This design was run with a modified .lib file in place of the original IHP SG13G2 PDK's. Gate delays, capacitances and power were changed (see the excerpt below), so these are not the results of the original IHP SG13G2. The PDK's .lef, .gds and wire RC files are unchanged.

### src/rtl/alu_pkg.sv
// Shared definitions for the shared-ALU controller.
// Opcodes, flag bit positions and FSM state encoding.
package alu_pkg;

    localparam logic [2:0] OP_ADD  = 3'd0;
    localparam logic [2:0] OP_XOR  = 3'd1;
    localparam logic [2:0] OP_OR   = 3'd2;
    localparam logic [2:0] OP_AND  = 3'd3;
    localparam logic [2:0] OP_NOR  = 3'd4;
    localparam logic [2:0] OP_SL   = 3'd5;
    localparam logic [2:0] OP_SR   = 3'd6;
    localparam logic [2:0] OP_ZERO = 3'd7;

    localparam int F_Z = 0;
    localparam int F_N = 1;
    localparam int F_M = 2;
    localparam int F_C = 3;

    typedef enum logic [1:0] {
        ST_IDLE = 2'd0,
        ST_EXEC = 2'd1,
        ST_RESP = 2'd2
    } state_t;

endpackage

### src/rtl/alu_share_ctrl_rr_arb2.sv
// Two-way round-robin arbiter, purely combinational.
// Ports: valid[1:0], last_id in; grant[1:0] one-hot, gid out.
module rr_arb2 (
    input  logic [1:0] valid,
    input  logic       last_id,
    output logic [1:0] grant,
    output logic       gid
);

    always_comb begin
        grant = 2'b00;
        case (valid)
            2'b01:   grant = 2'b01;
            2'b10:   grant = 2'b10;
            // tie: favour whoever did not win last time
            2'b11:   grant = last_id ? 2'b01 : 2'b10;
            default: grant = 2'b00;
        endcase
    end

    assign gid = grant[1];

endmodule

### src/rtl/alu_share_ctrl.sv
// Shares one external ALU between two requesters (round-robin).
// Ports: req_* (2 clients), alu_* (to/from ALU), resp_* (tagged response).
module alu_share_ctrl
    import alu_pkg::*;
#(
    parameter int WIDTH = 32,
    parameter int OPW   = 3
) (
    input  logic               clk,
    input  logic               rst,
    input  logic [1:0]         req_valid,
    output logic [1:0]         req_ready,
    input  logic [2*OPW-1:0]   req_op,
    input  logic [1:0]         req_sub,
    input  logic [2*WIDTH-1:0] req_a,
    input  logic [2*WIDTH-1:0] req_b,
    output logic [WIDTH-1:0]   alu_a,
    output logic [WIDTH-1:0]   alu_b,
    output logic [OPW-1:0]     alu_op,
    output logic               alu_sub,
    output logic               alu_cin,
    input  logic [WIDTH-1:0]   alu_result,
    input  logic [3:0]         alu_flags,
    output logic               resp_valid,
    input  logic               resp_ready,
    output logic               resp_id,
    output logic [WIDTH-1:0]   resp_data,
    output logic [3:0]         resp_flags
);

    state_t             state;
    logic               last_id;
    logic [1:0]         grant;
    logic               gid;
    logic               accept;

    logic [OPW-1:0]     op_q;
    logic               sub_q;
    logic [WIDTH-1:0]   a_q;
    logic [WIDTH-1:0]   b_q;
    logic               id_q;
    logic [WIDTH-1:0]   data_q;
    logic [3:0]         flags_q;

    rr_arb2 u_arb (
        .valid   (req_valid),
        .last_id (last_id),
        .grant   (grant),
        .gid     (gid)
    );

    // Only state gates readiness; resp_ready never reaches req_ready.
    assign req_ready = (state == ST_IDLE) ? grant : 2'b00;
    assign accept    = |(req_valid & req_ready);

    always_ff @(posedge clk) begin
        if (rst) begin
            state   <= ST_IDLE;
            last_id <= 1'b1;
            op_q    <= OPW'(OP_ZERO);
            sub_q   <= 1'b0;
            a_q     <= '0;
            b_q     <= '0;
            id_q    <= 1'b0;
            data_q  <= '0;
            flags_q <= '0;
        end else begin
            case (state)
                ST_IDLE: begin
                    if (accept) begin
                        op_q    <= gid ? req_op[OPW +: OPW]
                                       : req_op[0 +: OPW];
                        sub_q   <= req_sub[gid];
                        a_q     <= gid ? req_a[WIDTH +: WIDTH]
                                       : req_a[0 +: WIDTH];
                        b_q     <= gid ? req_b[WIDTH +: WIDTH]
                                       : req_b[0 +: WIDTH];
                        id_q    <= gid;
                        last_id <= gid;
                        state   <= ST_EXEC;
                    end
                end
                ST_EXEC: begin
                    // ALU sees the operand registers for this whole cycle
                    data_q  <= alu_result;
                    flags_q <= alu_flags;
                    state   <= ST_RESP;
                end
                ST_RESP: begin
                    if (resp_ready) begin
                        state <= ST_IDLE;
                    end
                end
                default: state <= ST_IDLE;
            endcase
        end
    end

    assign alu_a      = a_q;
    assign alu_b      = b_q;
    assign alu_op     = op_q;
    assign alu_sub    = sub_q;
    assign alu_cin    = sub_q;

    assign resp_valid = (state == ST_RESP);
    assign resp_id    = id_q;
    assign resp_data  = data_q;
    assign resp_flags = flags_q;

endmodule

### config.mk
export PLATFORM = ihp-sg13g2
export DESIGN_NAME = alu_share_ctrl
export DESIGN_NICKNAME = d
export VERILOG_FILES = /design/src/rtl/alu_pkg.sv /design/src/rtl/alu_share_ctrl_rr_arb2.sv /design/src/rtl/alu_share_ctrl.sv
export SDC_FILE = /design/constraint.sdc
export NUM_CORES = 1
export LEC_CHECK = 0
export BUFFER_PORTS_ARGS = -buffer_cell sg13g2_buf_4
export CORE_UTILIZATION = 48
export DETAILED_ROUTE_END_ITERATION = 7
export LIB_FILES = /design/modified/sg13g2_stdcell_typ_1p20V_25C.lib
export PLACE_DENSITY_LB_ADDON = 0.12
export SLEW_MARGIN = 20
export SYNTH_ARGS = -nofsm -noshare
export SYNTH_HDL_FRONTEND = slang
export SYNTH_SLANG_ARGS = --single-unit
### constraint.sdc
create_clock -name clk -period 1.15 [get_ports clk]
set_clock_uncertainty 0.15 [all_clocks]
set_input_delay 0.23 -clock clk [delete_from_list [all_inputs] [get_ports clk]]
set_output_delay 0.23 -clock clk [all_outputs]
set_load 0.02 [all_outputs]
### ihp-sg13g2_excerpts/config.mk
# Some lines of ihp-sg13g2/config.mk
# The design's config.mk overrides what is set with ?=.
export DONT_USE_CELLS += \
sg13g2_lgcp_1 \
sg13g2_sighold \
sg13g2_slgcp_1 \
sg13g2_dfrbp_2
export IO_PLACER_V ?= Metal2
export IO_PLACER_H ?= Metal3
export MIN_ROUTING_LAYER    ?= Metal2
export MAX_ROUTING_LAYER    ?= Metal5
### ihp-sg13g2_excerpts/tech.lef
# Some lines of ihp-sg13g2/lef/sg13g2_tech.lef
LAYER Metal2
  TYPE ROUTING ;
  DIRECTION VERTICAL ;
  PITCH 0.48 ;
  WIDTH 0.20 ;
END Metal2
LAYER Metal3
  TYPE ROUTING ;
  DIRECTION HORIZONTAL ;
  PITCH 0.42 ;
  WIDTH 0.20 ;
END Metal3
LAYER Metal4
  TYPE ROUTING ;
  DIRECTION VERTICAL ;
  PITCH 0.48 ;
  WIDTH 0.20 ;
END Metal4
LAYER Metal5
  TYPE ROUTING ;
  DIRECTION HORIZONTAL ;
  PITCH 0.42 ;
  WIDTH 0.20 ;
END Metal5
# Some lines of ihp-sg13g2/lef/sg13g2_stdcell.lef
SITE CoreSite
  CLASS CORE ;
  SIZE 0.48 BY 3.78 ;
END CoreSite
### ihp-sg13g2_excerpts/setRC.tcl
# Some lines of ihp-sg13g2/setRC.tcl
# kohm/um and pF/um, for estimates until the routed wires are extracted.
set_layer_rc -layer Metal2 -resistance 2.53519E-03 -capacitance 1.69121E-04
set_layer_rc -layer Metal3 -resistance 1.54329E-03 -capacitance 1.82832E-04
set_layer_rc -layer Metal4 -resistance 6.31424E-04 -capacitance 1.66454E-04
set_layer_rc -layer Metal5 -resistance 6.84051E-04 -capacitance 8.57431E-05
set_wire_rc -signal -resistance 2.07259E-03 -capacitance 1.73072E-04
set_wire_rc -clock -resistance 2.48603E-03 -capacitance 1.44812E-04
### ihp-sg13g2_excerpts/modified/cells.lib
/* Modified .lib (not the original IHP SG13G2 values) */
/* An excerpt, not the whole library; the values are the modified ones that the flow read. Cells:
   for some kinds of gate, the type with the most instances after synthesis of the first run. Some
   cells of the worst setup path after layout of the first run are included. Some of that path's
   arcs have their delay table, with only the index points near the path's slews and loads. Further
   tables are examples, with their first few index points only. Other cells, attributes and tables
   are omitted. */
/* /design/modified/sg13g2_stdcell_typ_1p20V_25C.lib (modified) */
library (sg13g2_stdcell_typ_1p20V_25C) {
  delay_model : table_lookup;
  capacitive_load_unit (1,pf);
  leakage_power_unit : "1pW";
  time_unit : "1ns";
  voltage_unit : "1V";
  nom_voltage : 1.2;
  power_lut_template (POWER_7x7ds1) {
    variable_1 : input_transition_time;
    variable_2 : total_output_net_capacitance;
  }
  lu_table_template (TIMING_DELAY_7x7ds1) {
    variable_1 : input_net_transition;
    variable_2 : total_output_net_capacitance;
  }
  power_lut_template (passive_POWER_7x1ds1) {
    variable_1 : input_transition_time;
  }
  cell (sg13g2_a21oi_1) {
    area : 9.072;
    cell_leakage_power : 54.949;
    pin (Y) {
      direction : "output";
      function : "!((A1*A2)+B1)";
      timing () {
        related_pin : "A1";
        timing_sense : negative_unate;
        timing_type : combinational;
        cell_rise (TIMING_DELAY_7x7ds1) {
          index_1 ("0.0186, 0.0966, 0.174");
          index_2 ("0.001, 0.0234");
          values ( \
            "0.0497248, 0.189425", \
            "0.0770067, 0.223832", \
            "0.0919408, 0.252759" \
          );
        }
      }
      internal_power () {
        related_pin : "B1";
        rise_power (POWER_7x7ds1) {
          index_1 ("0.0186, 0.0966");
          index_2 ("0.001, 0.0234");
          values ( \
            "0.00337331, 0.00404636", \
            "0.0032839, 0.00367202" \
          );
        }
      }
    }
    pin (A1) {
      direction : "input";
      capacitance : 0.00213988;
    }
    pin (A2) {
      direction : "input";
      capacitance : 0.00216514;
    }
    pin (B1) {
      direction : "input";
      capacitance : 0.00204359;
    }
  }
  cell (sg13g2_and2_1) {
    area : 9.072;
    cell_leakage_power : 72.9333;
    pin (X) {
      direction : "output";
      function : "(A*B)";
      timing () {
        related_pin : "A";
        timing_sense : positive_unate;
        timing_type : combinational;
        cell_rise (TIMING_DELAY_7x7ds1) {
          index_1 ("0.0186, 0.0966, 0.174");
          index_2 ("0.001, 0.0234, 0.039");
          values ( \
            "0.0616567, 0.125626, 0.16627", \
            "0.0915931, 0.156468, 0.197041", \
            "0.111238, 0.176881, 0.217665" \
          );
        }
      }
    }
    pin (A) {
      direction : "input";
      capacitance : 0.0022883;
    }
    pin (B) {
      direction : "input";
      capacitance : 0.00228251;
    }
  }
  cell (sg13g2_buf_2) {
    area : 9.072;
    cell_leakage_power : 108.927;
    pin (X) {
      direction : "output";
      function : "A";
    }
    pin (A) {
      direction : "input";
      capacitance : 0.0028288;
    }
  }
  cell (sg13g2_buf_4) {
    area : 14.5152;
    pin (X) {
      direction : "output";
      function : "A";
      timing () {
        related_pin : "A";
        timing_sense : positive_unate;
        timing_type : combinational;
        cell_rise (TIMING_DELAY_7x7ds1) {
          index_1 ("0.0186, 0.0966, 0.174");
          index_2 ("0.001, 0.0936, 0.156");
          values ( \
            "0.0609419, 0.125966, 0.163825", \
            "0.0968033, 0.162844, 0.200506", \
            "0.122179, 0.190347, 0.227864" \
          );
        }
      }
    }
    pin (A) {
      direction : "input";
      capacitance : 0.00399832;
    }
  }
  cell (sg13g2_dfrbpq_1) {
    area : 48.9888;
    cell_leakage_power : 239.943;
    pin (Q) {
      direction : "output";
      function : "IQ";
      timing () {
        related_pin : "CLK";
        timing_sense : non_unate;
        timing_type : rising_edge;
        cell_fall (TIMING_DELAY_7x7ds1) {
          index_1 ("0.0186, 0.0966");
          index_2 ("0.001, 0.0234");
          values ( \
            "0.114171, 0.154747", \
            "0.142002, 0.182671" \
          );
        }
      }
    }
    pin (CLK) {
      direction : "input";
      capacitance : 0.00279738;
      internal_power () {
        rise_power (passive_POWER_7x1ds1) {
          index_1 ("0.0186, 0.0966, 0.174");
          values ( \
            "0.0177853, 0.0171634, 0.0172059" \
          );
        }
      }
    }
    pin (D) {
      direction : "input";
      capacitance : 0.00143382;
    }
    pin (RESET_B) {
      direction : "input";
      capacitance : 0.00513753;
    }
    ff (IQ,IQN) {
      clear : "RESET_B'";
      clocked_on : "CLK";
      next_state : "D";
    }
  }
  cell (sg13g2_inv_2) {
    area : 7.2576;
    cell_leakage_power : 47.8633;
    pin (Y) {
      direction : "output";
      function : "!(A)";
      timing () {
        related_pin : "A";
        timing_sense : negative_unate;
        timing_type : combinational;
        cell_rise (TIMING_DELAY_7x7ds1) {
          index_1 ("0.0186, 0.0966, 0.174");
          index_2 ("0.001, 0.0468");
          values ( \
            "0.0144843, 0.0682847", \
            "0.0272674, 0.10264", \
            "0.0334745, 0.129685" \
          );
        }
      }
    }
    pin (A) {
      direction : "input";
      capacitance : 0.00539114;
    }
  }
  cell (sg13g2_nand2_1) {
    area : 7.2576;
    cell_leakage_power : 62.5591;
    pin (Y) {
      direction : "output";
      function : "!(A*B)";
    }
    pin (A) {
      direction : "input";
      capacitance : 0.00213559;
    }
    pin (B) {
      direction : "input";
      capacitance : 0.00220381;
    }
  }
  cell (sg13g2_nand2_2) {
    area : 10.8864;
    pin (Y) {
      direction : "output";
      function : "!(A*B)";
      timing () {
        related_pin : "A";
        timing_sense : negative_unate;
        timing_type : combinational;
        cell_fall (TIMING_DELAY_7x7ds1) {
          index_1 ("0.0186, 0.0966");
          index_2 ("0.001, 0.0468, 0.078");
          values ( \
            "0.0349763, 0.161894, 0.245681", \
            "0.0613169, 0.214055, 0.298861" \
          );
        }
      }
    }
    pin (A) {
      direction : "input";
      capacitance : 0.0041378;
    }
    pin (B) {
      direction : "input";
      capacitance : 0.00422772;
    }
  }
  cell (sg13g2_nor2_1) {
    area : 7.2576;
    cell_leakage_power : 32.3402;
    pin (Y) {
      direction : "output";
      function : "!(A+B)";
    }
    pin (A) {
      direction : "input";
      capacitance : 0.00255417;
    }
    pin (B) {
      direction : "input";
      capacitance : 0.00245201;
    }
  }
  cell (sg13g2_nor2_2) {
    area : 10.8864;
    pin (Y) {
      direction : "output";
      function : "!(A+B)";
      timing () {
        related_pin : "A";
        timing_sense : negative_unate;
        timing_type : combinational;
        cell_rise (TIMING_DELAY_7x7ds1) {
          index_1 ("0.0186, 0.0966");
          index_2 ("0.001, 0.0234, 0.039");
          values ( \
            "0.029152, 0.0785902, 0.112154", \
            "0.0464188, 0.101305, 0.135458" \
          );
        }
      }
    }
    pin (A) {
      direction : "input";
      capacitance : 0.00487479;
    }
    pin (B) {
      direction : "input";
      capacitance : 0.00470763;
    }
  }
  cell (sg13g2_o21ai_1) {
    area : 9.072;
    cell_leakage_power : 94.98;
    pin (Y) {
      direction : "output";
      function : "!((A1+A2)*B1)";
      timing () {
        related_pin : "A1";
        timing_sense : negative_unate;
        timing_type : combinational;
        cell_rise (TIMING_DELAY_7x7ds1) {
          index_1 ("0.0186, 0.0966, 0.174");
          index_2 ("0.001, 0.0234, 0.039");
          values ( \
            "0.0568153, 0.190083, 0.281336", \
            "0.0810461, 0.217627, 0.309121", \
            "0.0968014, 0.2412, 0.333029" \
          );
        }
      }
      internal_power () {
        related_pin : "B1";
        rise_power (POWER_7x7ds1) {
          index_1 ("0.0186, 0.0966");
          index_2 ("0.001, 0.0234, 0.039");
          values ( \
            "0.00302075, 0.00393678, 0.00392319", \
            "0.00274719, 0.00351578, 0.00358529" \
          );
        }
      }
    }
    pin (A1) {
      direction : "input";
      capacitance : 0.00340527;
    }
    pin (A2) {
      direction : "input";
      capacitance : 0.00337401;
    }
    pin (B1) {
      direction : "input";
      capacitance : 0.00324173;
    }
  }
  cell (sg13g2_tiehi) {
    area : 7.2576;
    cell_leakage_power : 39.4849;
    pin (L_HI) {
      direction : "output";
      function : "1";
    }
  }
}
The following results are with the modified .lib, not the original.
**Yosys cells after proc, flatten, opt, wreduce, memory -nomap -nowiden**

Cells that the tools add are included.

- Register bits: 108
- Latch bits: 0
- Memory bits (writable): 0
- Memory bits (read-only): 0
- Input bits: 177
- Logic and storage cells: 33
- Memories kept: 0

- $add $sub $neg: 0
- Multiply operators: 0
- Divide/modulo/power cells: 0
- Magnitude comparators: 1
- Equal/unequal tests: 7
- Shift-type cells: 0
- Muxes and demuxes: 11
- Bitwise logic cells: 1
- Reductions and logical operators: 4

Operators with widths:

| cell | count |
|---|---|
| 32-bit two-way mux | 2 |
| 2-bit case mux with 3 select lines | 2 |
| 2-bit two-way mux | 4 |
| 2-bit == test, second input constant | 3 |
| 2-bit by 1-bit == test with 1-bit output, second input constant | 2 |
| 2-bit AND reduction | 2 |
| 3-bit two-way mux | 1 |
| 2-bit bitwise AND | 1 |
| 2-bit zero test | 1 |
| 1-bit by 2-bit less-than comparator with 1-bit output, second input constant | 1 |
| 1-bit two-way mux | 2 |
| 2-bit by 1-bit inequality test with 1-bit output, second input constant | 1 |
| 2-bit inequality test, second input constant | 1 |
| 2-bit OR reduction | 1 |

**Longest topological paths before layout**

Gate-level depths: netlist of the first run.

- Word-level depth: 7
- Gate-level depth with buffers: 8
- Gate-level depth less buffers: 4

**Modules after synthesis**

A second synthesis of the first run with hierarchy kept.

- Cells, all modules: 573
- Area, all modules: 10,902.7 µm²

By module, submodules not included:

| module | times used | cells each | area each (µm²) | sequential area each (µm²) |
|---|---|---|---|---|
| alu_share_ctrl | 1 | 568 | 10,862.8 | 5,290.8 |
| rr_arb2 | 1 | 5 | 39.9 | 0.0 |

**Worst setup path after synthesis of the first run**

No wires, ideal clock.

- Path type: input to output
- From: input port req_valid[0]
- To: output port req_ready[1]
- Arrival: 0.751 ns
- Slack: 0.019 ns
- Stages: 7
- Path buffers: 4
- Cell sequence: nand2_2 buf_4 and2_1 buf_8 buf_16 buf_8 and2_1

- Cells in the longest elaborated chain, start to end: 3

RTL lines:

| item | line | source |
|---|---|---|
| start: declaration | alu_share_ctrl.sv:11 | `input logic [1:0] req_valid,` |
| 2-bit == test / 2-bit by 1-bit == test with 1-bit output (equally long branches) | alu_share_ctrl_rr_arb2.sv:12 | `case (valid)` |
| 2-bit case mux with 3 select lines * | alu_share_ctrl_rr_arb2.sv:12 |  |
| 2-bit two-way mux * | alu_share_ctrl.sv:53 | `assign req_ready = (state == ST_IDLE) ? grant : 2'b00;` |
| end: declaration | alu_share_ctrl.sv:12 | `output logic [1:0] req_ready,` |

Every way passes the cells marked *; elsewhere a longest branch is shown, timed or not.

**Final worst setup path of the first run**

- From: register state[0]
- To: output port req_ready[0]

- Cells in the longest elaborated chain, start to end: 2

RTL lines:

| item | line | source |
|---|---|---|
| start: declaration | alu_share_ctrl.sv:31 | `state_t state;` |
| start signal: assignment | alu_share_ctrl.sv:58 | `state <= ST_IDLE;` |
| start signal: assignment | alu_share_ctrl.sv:80 | `state <= ST_EXEC;` |
| start signal: assignment | alu_share_ctrl.sv:87 | `state <= ST_RESP;` |
| 2-bit zero test | alu_share_ctrl.sv:53 |  |
| 2-bit two-way mux | alu_share_ctrl.sv:53 |  |

Every way passes these cells.

**Cells and area after synthesis of the first run, for the excerpt's cell types**

Cells by type:

| cell | count | area (µm²) |
|---|---|---|
| o21ai_1 | 133 | 1,206.6 |
| dfrbpq_1 | 108 | 5,290.8 |
| a21oi_1 | 102 | 925.3 |
| nand2_1 | 75 | 544.3 |
| buf_2 | 25 | 226.8 |
| nor2_1 | 7 | 50.8 |
| and2_1 | 5 | 45.4 |
| buf_4 | 4 | 58.1 |
| nand2_2 | 1 | 10.9 |
| nor2_2 | 1 | 10.9 |
| inv_2 | 1 | 7.3 |
| tiehi | 1 | 7.3 |
| types not in the excerpt (9) | 108 | 1,351.7 |
| total | 571 | 9,736.0 |

**Cell delays on the worst setup path of the routed design of the first run**

Extracted parasitics: loads include the wires, and delays are computed at the effective capacitance, not at the whole load.

- Path type: register to output
- Clock arrival at the launching flip-flop: 0.2556 ns

Arc by arc:

| cell | arc | edge in and out | input wire delay (ns) | slew at the input (ns) | load (pF) | arc delay (ns) |
|---|---|---|---|---|---|---|
| dfrbpq_1 | CLK to Q | rise to fall | 0.0000 | 0.0246 | 0.0152 | 0.1420 |
| nor2_2 | A to Y | fall to rise | 0.0001 | 0.0404 | 0.0250 | 0.0881 |
| nand2_2 | A to Y | rise to fall | 0.0004 | 0.0866 | 0.0140 | 0.1002 |
| nor2_2 | A to Y | fall to rise | 0.0001 | 0.0779 | 0.0061 | 0.0544 |
| buf_4 | A to X | rise to rise | 0.0001 | 0.0349 | 0.0275 | 0.0868 |

- Arrival: 0.7283 ns
- Required time: 0.7700 ns
- Slack: 0.0417 ns

The following results are with the modified .lib, not the original.
==> results.md, run 1 <==
- IO Pins: approximately 290
- Startpoint types: flip-flop
- Critical path endpoint: req_ready[0]
- Path type of the worst setup path: reg -> out
- P_leak: 235.4 nW
- DRC marker count from the first detailed-route iteration: a little over 400
- Worst setup EP type: output port
- Max-fanout violation count: 1
- Area growth from synthesis to layout: 71.90%
- Critical Path AT: approximately 0.73 ns
- Share of Yosys cell area claimed by the top area cell type: 54.34%
- Max Slew Vio Count: 0
- # rows: 37
- Synth Flop Type: dfrbpq_1
- Total number of yosys warnings: 1
- CTS tree: built
- Worst EP required: ~0.77 ns
- Final Hold Viols: 0
- Total track usage: around an eighth
- Final weighted congestion in routability-driven placement: ~0.59
- Vias: roughly 5900
- Final core occ: 84.22%
- Well Taps: 0
- Commonest non-fill, non-tap cells in the layout: buf_4, o21ai_1, tiehi
- Commonest non-fill, non-tap cell in the layout: buf_4
- # fillers: between 600 and 700
- GR Util Metal4: less than 1%
- Final period util: roughly 96%
- Drt wl/cell: 28.17 um
- Final nets: around 1200
- Total Power: 0.01692 W
- Netlist cell types: 21
- Worst-margin pin slew: about 0.19 ns
- Yosys top cell by area: dfrbpq_1
- Antenna Cells: 0
- Synth Register Bits: approximately 110
- CTS clk-pin slew, worst paths: 0.02 ns
- Core Region: 19870 um^2
- Endpoints failing setup: 0
- Initial antenna violation count: 0
- Port-buffer cells: between 200 and 300
- Status: complete, but fails checks
- Congestion Overflow GR: 0
- Worst Hold Class: in -> reg
- Hpwl dp: approximately 23 mm
- Tmin final: 1.108 ns
- Worst Path Max Fanout: 6
- Metal3 wire len: 12.30 mm
- Post-route ant nets: 0
- Max clock buf depth: 2
- First-pass GRT wire length: between 40 and 50 mm
- Worst skew pair latency: ~0.26 ns
- Area taken by multi-input logic gates: 3759 um^2
- Pre-Repair DR Iteration Count: 4
- Mean post-synth cell area: 17.05 um^2
- Largest cells by area after synthesis: dfrbpq_1, o21ai_1, a21oi_1
- Cell Area, Synth: 9736 um^2
- Routed WL: between 30 and 40 mm
- Reg-to-Reg End: alu_op[2]$_SDFFE_PP1P_
- GRT Metal2 Usage: 33.81%
- Reg2reg start: last_id$_SDFFE_PP1P_
- H-tree depth: 4
- Fmax: roughly 900 MHz
- Fraction of layout cells with a size suffix above 1: about a third
- CTS root buffer: buf_8
- Metal4 WL post-DR: between 1 and 1.5 mm
- Chip height: 177.4 um
- Most Used Layer, Global Route: Metal2
- Largest net degree at the start of global routing: 17
- Failing checks: fanout limit
- Die Span X: 177.4 um
- Vias in the first global route: slightly above 6000
- Num Clock Sinks: between 100 and 150
- Vias per cell: 5.501
- Metal3 GRT Util: approximately 18%
- Flop-to-flop setup slack: 0.06 ns
- Residual DRC: 0
- Worst slew margin: around 93%
- Area occupied by registers: around 5300 um^2
- WL Metal2: approximately 17 mm
- Register area share after synthesis: a little over half
- Initial Util: between 40 and 50%
- Number of max-cap violations: 0
- CTS Buf Count: 17
- Power density over the cells: about 1000 nW/um^2
- Crit path launch: state[0]$_SDFFE_PP0P_
- Die ar.: ~31000 um^2
- Cell count after synthesis: 571
- Worst vdd ir: about 15000 uV
- R2R depth: 6
[how the worst min path moves through the flow]
stage,from,endpoint,slack [ns],depth (start not counted)
finish,req_b[23],alu_b[23]$_SDFFE_PP0P_,0.02,3
global route,req_a[7],alu_a[7]$_SDFFE_PP0P_,0.004,3
CTS,req_a[31],alu_a[31]$_SDFFE_PP0P_,0.0001,3
detailed placement,alu_op[0]$_SDFFE_PP1P_,alu_op[0]$_SDFFE_PP1P_,0.09,2
global placement,resp_data[25]$_SDFFE_PP0P_,resp_data[25]$_SDFFE_PP0P_,0.09,2
floorplan,alu_op[0]$_SDFFE_PP1P_,alu_op[0]$_SDFFE_PP1P_,0.12,2
[registers in the layout, indices dropped and copies added (netlist names)]
signal      flops
resp_flags      4
alu_b          32
resp_data      32
alu_a          32
state           2
resp_id         1
alu_op          3
alu_cin         1
last_id         1
[metal layers]
metal	up-vias	share of wire, %
Metal5	-	0.25
Metal4	2	3.9
Metal3	160	41
Metal2	2737	55
Metal1	2993	-
[power by group]
| part | internal (W) | total (W) | switching (W) |
|---|---|---|---|
| combinational | 0.00197 | 0.00294 | 0.000975 |
| sequential | 0.00893 | 0.00909 | 0.000156 |
| clock | 0.00377 | 0.00488 | 0.00111 |
| total | 0.0147 | 0.0169 | 0.00224 |
[per-stage QoR]
| step | std cells | hold WS [ns] | setup WS, ns | cell area (um^2) | setup TNS (ns) |
|---|---|---|---|---|---|
| after floorplan | 678 | 0.1161 | 0.01885 | 10510 | 0 |
| after global placement | 1000 | 0.08971 | -0.002688 | 15170 | -0.002688 |
| after detailed placement | 1003 | 0.09124 | -0.1854 | 15190 | -4.534 |
| after CTS | 1070 | 0.00009809 | -0.002085 | 16720 | -0.002085 |
| after global routing | 1071 | 0.004308 | -0.01795 | 16740 | -0.01795 |
| final | 1071 | 0.02080 | 0.04166 | 16740 | 0 |
[cell usage after synthesis (2+ instances only)]
master    number
buf_2         25
nor2b_1        3
buf_4          4
nor2_1         7
buf_8          8
a21oi_1      102
nand2_1       75
dfrbpq_1     108
buf_1         22
and2_1         5
nand2b_1       3
a22oi_1        2
o21ai_1      133
a221oi_1       3
nand3b_1      65
[final cells by class]
| class | count | share of cell area (%) |
|---|---|---|
| Inverter | 1 | 0.04337 |
| Tie cell | 108 | 4.683 |
| Sequential cell | 108 | 31.63 |
| Multi-Input combinational cell | 401 | 22.46 |
| Timing Repair Buffer | 432 | 36.48 |
| Clock buffer | 21 | 4.694 |
[kinds of logic (layout without fill, tap and decap cells)]
family,Yosys count,after routing,synth area share [%]
flip-flops,108,108,54.34
AND/OR/NAND/NOR,161,161,15.97
other,1,108,0.07454
AO/OA/AOI/OAI,240,240,22.57
buffers and inverters,61,454,7.044
[what timing repair did]
action | in CTS | in global routing
setup endpoints to repair | 26 | 32
setup buffers | 3 | 3
hold buffers | 43 | 0
hold endpoints to repair | 43 | 0
pin swaps | 1 | 5
resized for setup | 5 | 7
[critical path, cell delays in order (launching register included)]
cell	delay, ns
dfrbpq_1	0.14
nor2_2	0.09
nand2_2	0.10
nor2_2	0.05
buf_4	0.09
Power figures use the tool's default switching activity.
==> inputs of run 2 (changes only) <==
- GPL_TIMING_DRIVEN: not set -> 0
The following results are with the modified .lib, not the original.
==> results.md, run 2 (same netlist as run 1, synthesis figures left out) <==
- Status: complete, but fails checks
- Failing checks: fanout limit, setup timing
- R2R depth: 11
- # rows: 37
- Congestion Overflow GR: 0
- Well Taps: 0
- Hpwl dp: ~24 mm
- Final period util: 112.2%
- First-pass GRT wire length: 47.20 mm
- Bufs and invs on worst path: 4
- Crit path max-delay family: buffers and inverters
- Worst setup EP type: output port
- Die Span X: around 180 um
- H-tree depth: 4
- Initial antenna violation count: 0
- Flop-to-flop setup slack: -0.10 ns
- Fmax: a little under 800 MHz
- Unrepaired setup endpoints after global routing: true
- Hold Path End: alu_b[9]$_SDFFE_PP0P_
- Fraction of layout cells with a size suffix above 1: 35.99%
- Largest net degree at the start of global routing: 17
- Vias: 6115
- Die ar.: 31480 um^2
- Cell Chain, Critical Path: nand2_2 -> buf_8 -> and2_2 -> buf_16 -> buf_8 -> and2_2 -> buf_8
- CTS clk-pin slew, worst paths: approximately 0.03 ns
- Core Region: 19870 um^2
- Initial Util: between 40% and 50%
- Total track usage: 13.53%
- Post-route ant nets: 0
- Vias in the first global route: about 6200
- IO Pins: between 200 and 300
- Worst Hold Class: in -> reg
- Critical-path top delay cell: dfrbpq_2
- Port-buffer cells: between 200 and 300
- Power density over the cells: between 1000 and 1500 nW/um^2
- Max clock buf depth: 2
- Area growth from synthesis to layout: 71.97%
- Pre-Repair DR Iteration Count: 4
- Final nets: 1256
- Final core occ: a little over four fifths
- CP max stage delay: about 0.14 ns
- Minimum hold slack: about 0.015 ns
- Worst hold start: req_b[9]
- Residual DRC: 0
- Worst slew margin: 92.63%
- CTS root buffer: buf_8
- Worst EP required: around 0.77 ns
- Final Hold Viols: 0
- Worst-margin pin slew: 0.1847 ns
- Reg-to-Reg End: alu_a[5]$_SDFFE_PP0P_
- Non-Filler Instances: around 1100
- Chip height: around 180 um
- Max Slew Vio Count: 0
- Dpl ws: -0.4979 ns
- Num Clock Sinks: between 100 and 150
- Drt wl/cell: 29.90 um
- Antenna Cells: 0
- Max-fanout violation count: 1
- Inst Count DP: approximately 1000
- Number of max-cap violations: 0
- Final weighted congestion in routability-driven placement: 0.5997
- Worst Path Max Fanout: 3
- Setup ws final: -0.1407 ns
- P_leak: 229.2 nW
- Commonest non-fill, non-tap cells in the layout: buf_4, o21ai_1, tiehi
- Startpoint types: flip-flop
- Path type of the worst setup path: reg -> out
- Setup TNS: -0.6807 ns
- CTS tree: built
- Hold path cells: 3
- Vias per cell: roughly 5.7
- DRC marker count from the first detailed-route iteration: about 420
- Worst skew pair latency: about 0.25 ns
- Critical Path AT: around 0.91 ns
- CP most frequent cell: buf_8
- # fillers: slightly above 700
- Commonest non-fill, non-tap cell in the layout: buf_4
- CTS Buf Count: 17
- Worst vdd ir: ~50000 uV
- Routed WL: 32.32 mm
- Endpoints failing setup: 13
- Tmin final: 1.291 ns
- Reg2reg start: last_id$_SDFFE_PP1P_
run 2: worst max path at each step:
stage	startpoint	to	slack [ns]	cells after the start
after global placement	req_valid[0]	req_ready[1]	-0.15	9
after global routing	last_id$_SDFFE_PP1P_	req_ready[1]	-0.20	7
final	last_id$_SDFFE_PP1P_	req_ready[1]	-0.14	7
after CTS	last_id$_SDFFE_PP1P_	req_ready[1]	-0.27	9
after detailed placement	req_valid[1]	alu_b[20]$_SDFFE_PP0P_	-0.50	10
after floorplan	req_valid[0]	req_ready[1]	0.02	7
run 2: area by class of cell:
| class | instances | area [um^2] | share of cell area, % |
|---|---|---|---|
| Timing Repair Buffer | 383 | 5387 | 32.17 |
| Sequential cell | 108 | 5293 | 31.61 |
| Multi-Input combinational cell | 401 | 3807 | 22.74 |
| Clock buffer | 21 | 785.6 | 4.692 |
| Tie cell | 108 | 783.8 | 4.681 |
| Buffer | 59 | 680.4 | 4.064 |
| Inverter | 1 | 7.258 | 0.04335 |
run 2: timing repair:
item / in CTS / in global routing
setup buffers: 6 / 4
resized for setup: 26 / 47
pin swaps: 5 / 16
setup endpoints to repair: 54 / 84
hold buffers: 35 / 1
hold endpoints to repair: 35 / 1
run 2: tightest hold or removal path, stage by stage:
cell and delay [ns]:
buf_4 0.05, o21ai_1 0.07, a21oi_1 0.06
run 2: metrics by stage:
stage | area, um^2 | total power [W]
detailed placement | 15010 | 0.01175
floorplan | 10510 | 0.01013
global placement | 14620 | 0.01157
finish | 16740 | 0.01697
global route | 16740 | 0.01731
CTS | 16530 | 0.01682
run 2: routing by layer:
| metal | wire length, um | share of wire, % | GRT usage [%] | vias to the layer above |
|---|---|---|---|---|
| Metal5 | 28 | 0.087 | 0 | - |
| Metal4 | 1348 | 4.2 | 0.8331 | 2 |
| Metal3 | 13340 | 41 | 19.47 | 189 |
| Metal2 | 17600 | 54 | 35.69 | 2919 |
| Metal1 | - | - | - | 3005 |
run 2: where the power goes:
| part | internal, W | switching (W) |
|---|---|---|
| combinational | 0.00195 | 0.00104 |
| clock | 0.00377 | 0.00113 |
| sequential | 0.00893 | 0.000150 |
==> inputs of run 3 (changes only) <==
==> constraint.sdc (replaced) <==
create_clock -name clk -period 1.15 [get_ports clk]
set_clock_uncertainty 0.15 [all_clocks]
set_input_delay 0.1725 -clock clk [delete_from_list [all_inputs] [get_ports clk]]
set_output_delay 0.1725 -clock clk [all_outputs]
set_load 0.02 [all_outputs]
The following results are with the modified .lib, not the original.
==> results.md, run 3 (same netlist as run 1, synthesis figures left out) <==
- Final period util: 108.5%
- Vias per cell: 5.932
- Path type of the worst setup path: reg -> reg
- Vias in the first global route: 6760
- Status: complete, but fails checks
- Critical Path AT: 1.26 ns
- Port-buffer cells: 283
- Pre-Repair DR Iteration Count: 5
- DRC marker count from the first detailed-route iteration: between 600 and 700
- Worst EP required: about 1.2 ns
- Die Span X: around 180 um
- Worst-margin pin slew: ~0.19 ns
- Largest net degree at the start of global routing: 17
- First-pass GRT wire length: ~53 mm
- Routed WL: roughly 37 mm
- CP max stage delay: 0.15 ns
- Congestion Overflow GR: 0
- Inst Count DP: a little over 1000
- Commonest non-fill, non-tap cells in the layout: buf_4, o21ai_1, tiehi
- Hpwl dp: approximately 24 mm
- Max Slew Vio Count: 0
- Chip height: ~180 um
- Area occupied by registers: roughly 5300 um^2
- Crit path max-delay family: buffers and inverters
- Commonest non-fill, non-tap cell in the layout: buf_4
- Worst Path Max Fanout: 8
- Final Hold Viols: 0
- Endpoints failing setup: 21
- Crit path launch: last_id$_SDFFE_PP1P_
- CP most frequent cell: buf_4
- Critical-path top delay cell: nand3b_1
- Cell Chain, Critical Path: nand2_2 -> buf_8 -> buf_4 -> buf_8 -> buf_4 -> buf_2 -> buf_4 -> nand3b_1 -> o21ai_1 -> a21oi_1
- Number of max-cap violations: 0
- Worst hold start: req_op[1]
- P_leak: 212.3 nW
- Reg2reg start: last_id$_SDFFE_PP1P_
- Worst skew pair latency: between 0.2 and 0.3 ns
- IO Pins: 286
- Failing checks: fanout limit, setup timing
- # fillers: around 560
- Vias: ~6800
- Bufs and invs on worst path: 6
- Drt wl/cell: 32.43 um
- Sw Share: roughly 14%
- Fraction of layout cells with a size suffix above 1: 34.44%
- Post-route ant nets: 0
- Fmax: between 800 and 900 MHz
- Final weighted congestion in routability-driven placement: 0.5997
- Antenna Cells: 0
- NetSw: 0.002444 W
- Minimum hold slack: approximately 0.014 ns
- Clock network fraction of design power: 28.6%
- Tmin final: between 1 and 1.5 ns
- Worst setup EP type: flip-flop
- Worst Hold Class: in -> reg
- H-tree depth: 4
- Unrepaired setup endpoints after global routing: true
- Flop-to-flop setup slack: -0.1 ns
- Power density over the cells: around 970 nW/um^2
- Max clock buf depth: 2
- Setup ws final: -0.09742 ns
- Max-fanout violation count: 1
- Initial Util: between 40 and 50%
- Gate power share: between 10% and 20%
- Share of power burned in registers: between 50 and 60%
- Core Region: just under 20000 um^2
- Initial antenna violation count: 0
- Well Taps: 0
- Worst slew margin: between 90% and 100%
- Area taken by multi-input logic gates: between 3000 and 4000 um^2
- Total track usage: between 10% and 20%
- CTS clk-pin slew, worst paths: 0.03 ns
- # rows: 37
- Final nets: approximately 1300
- Num Clock Sinks: 108
- CTS tree: built
- Int Power: 0.01482 W
- Placed Area: ~15000 um^2
- Die ar.: about 31000 um^2
- Area growth from synthesis to layout: 82.02%
- Startpoint types: flip-flop
- Design Area, Final: about 18000 um^2
- CTS root buffer: buf_8
- Non-Filler Instances: ~1100
- Worst vdd ir: about 40000 uV
- Residual DRC: 0
- CTS Buf Count: 17
[run 3: cell types whose count changed in the layout (fill, tap and decap cells not counted), moves of 2 or more]
cell,delta
dlygate4sd3_1,+67
buf_1,-7
buf_2,+13
a21oi_1,-2
a21oi_2,+2
buf_8,-6
nand2_1,+2
nand2_2,-2
[run 3: what timing repair did]
item,in CTS,in global routing
setup endpoints to repair,54,92
hold endpoints to repair,101,0
resized for setup,26,37
setup buffers,6,3
hold buffers,103,0
pin swaps,6,8
[run 3: layout make-up]
cell class	count	area share, %
timing repair buffer	449	35.98
sequential	108	29.87
multi-input combinational	401	21.50
clock buffer	21	4.433
tie	108	4.423
buffer	59	3.758
inverter	1	0.04095
[run 3: final timing paths]
check / end / cells after the start
min: alu_op[1]$_SDFFE_PP1P_ / 3
min reg2reg: resp_data[7]$_SDFFE_PP0P_ / 2
max: alu_a[0]$_SDFFE_PP0P_ / 10
max reg2reg: alu_a[0]$_SDFFE_PP0P_ / 10
[run 3: layer usage]
| metal | track usage [%] | vias up | routed length, um |
|---|---|---|---|
| Metal5 | 0 | - | 3 |
| Metal3 | 21.23 | 378 | 14530 |
| Metal4 | 0.6176 | 2 | 2518 |
| Metal2 | 42.24 | 3289 | 20150 |
| Metal1 | - | 3135 | - |
[run 3: stage by stage]
| step | setup slack [ns] | power [W] | TNS [ns] | util, % |
|---|---|---|---|---|
| floorplan | 0.1339 | 0.01013 | 0 | - |
| global placement | -0.03141 | 0.01157 | -0.03141 | 73.58 |
| detailed placement | -0.4404 | 0.01175 | -19.07 | 75.51 |
| CTS | -0.2131 | 0.01706 | -1.844 | 88.79 |
| global route | -0.1342 | 0.01758 | -1.987 | 89.18 |
| finish | -0.09742 | 0.01726 | -1.012 | 89.18 |
[run 3: power by group through the flow]
stage / clock, W / combinational (W) / sequential (W)
floorplan: 0 / 0.000833 / 0.00930
CTS: 0.00491 / 0.00308 / 0.00908
detailed placement: 0 / 0.00261 / 0.00913
global placement: 0 / 0.00246 / 0.00911
global route: 0.00509 / 0.00337 / 0.00911
finish: 0.00493 / 0.00323 / 0.00909
[run 3: worst reg2reg max path: cells and delay by family, from the launching register on]
family                 cells  stage delay (ns)
AND/OR/NAND/NOR            2             0.20
flip-flops                 1             0.14
AO/OA/AOI/OAI              2             0.15
buffers and inverters      6             0.54
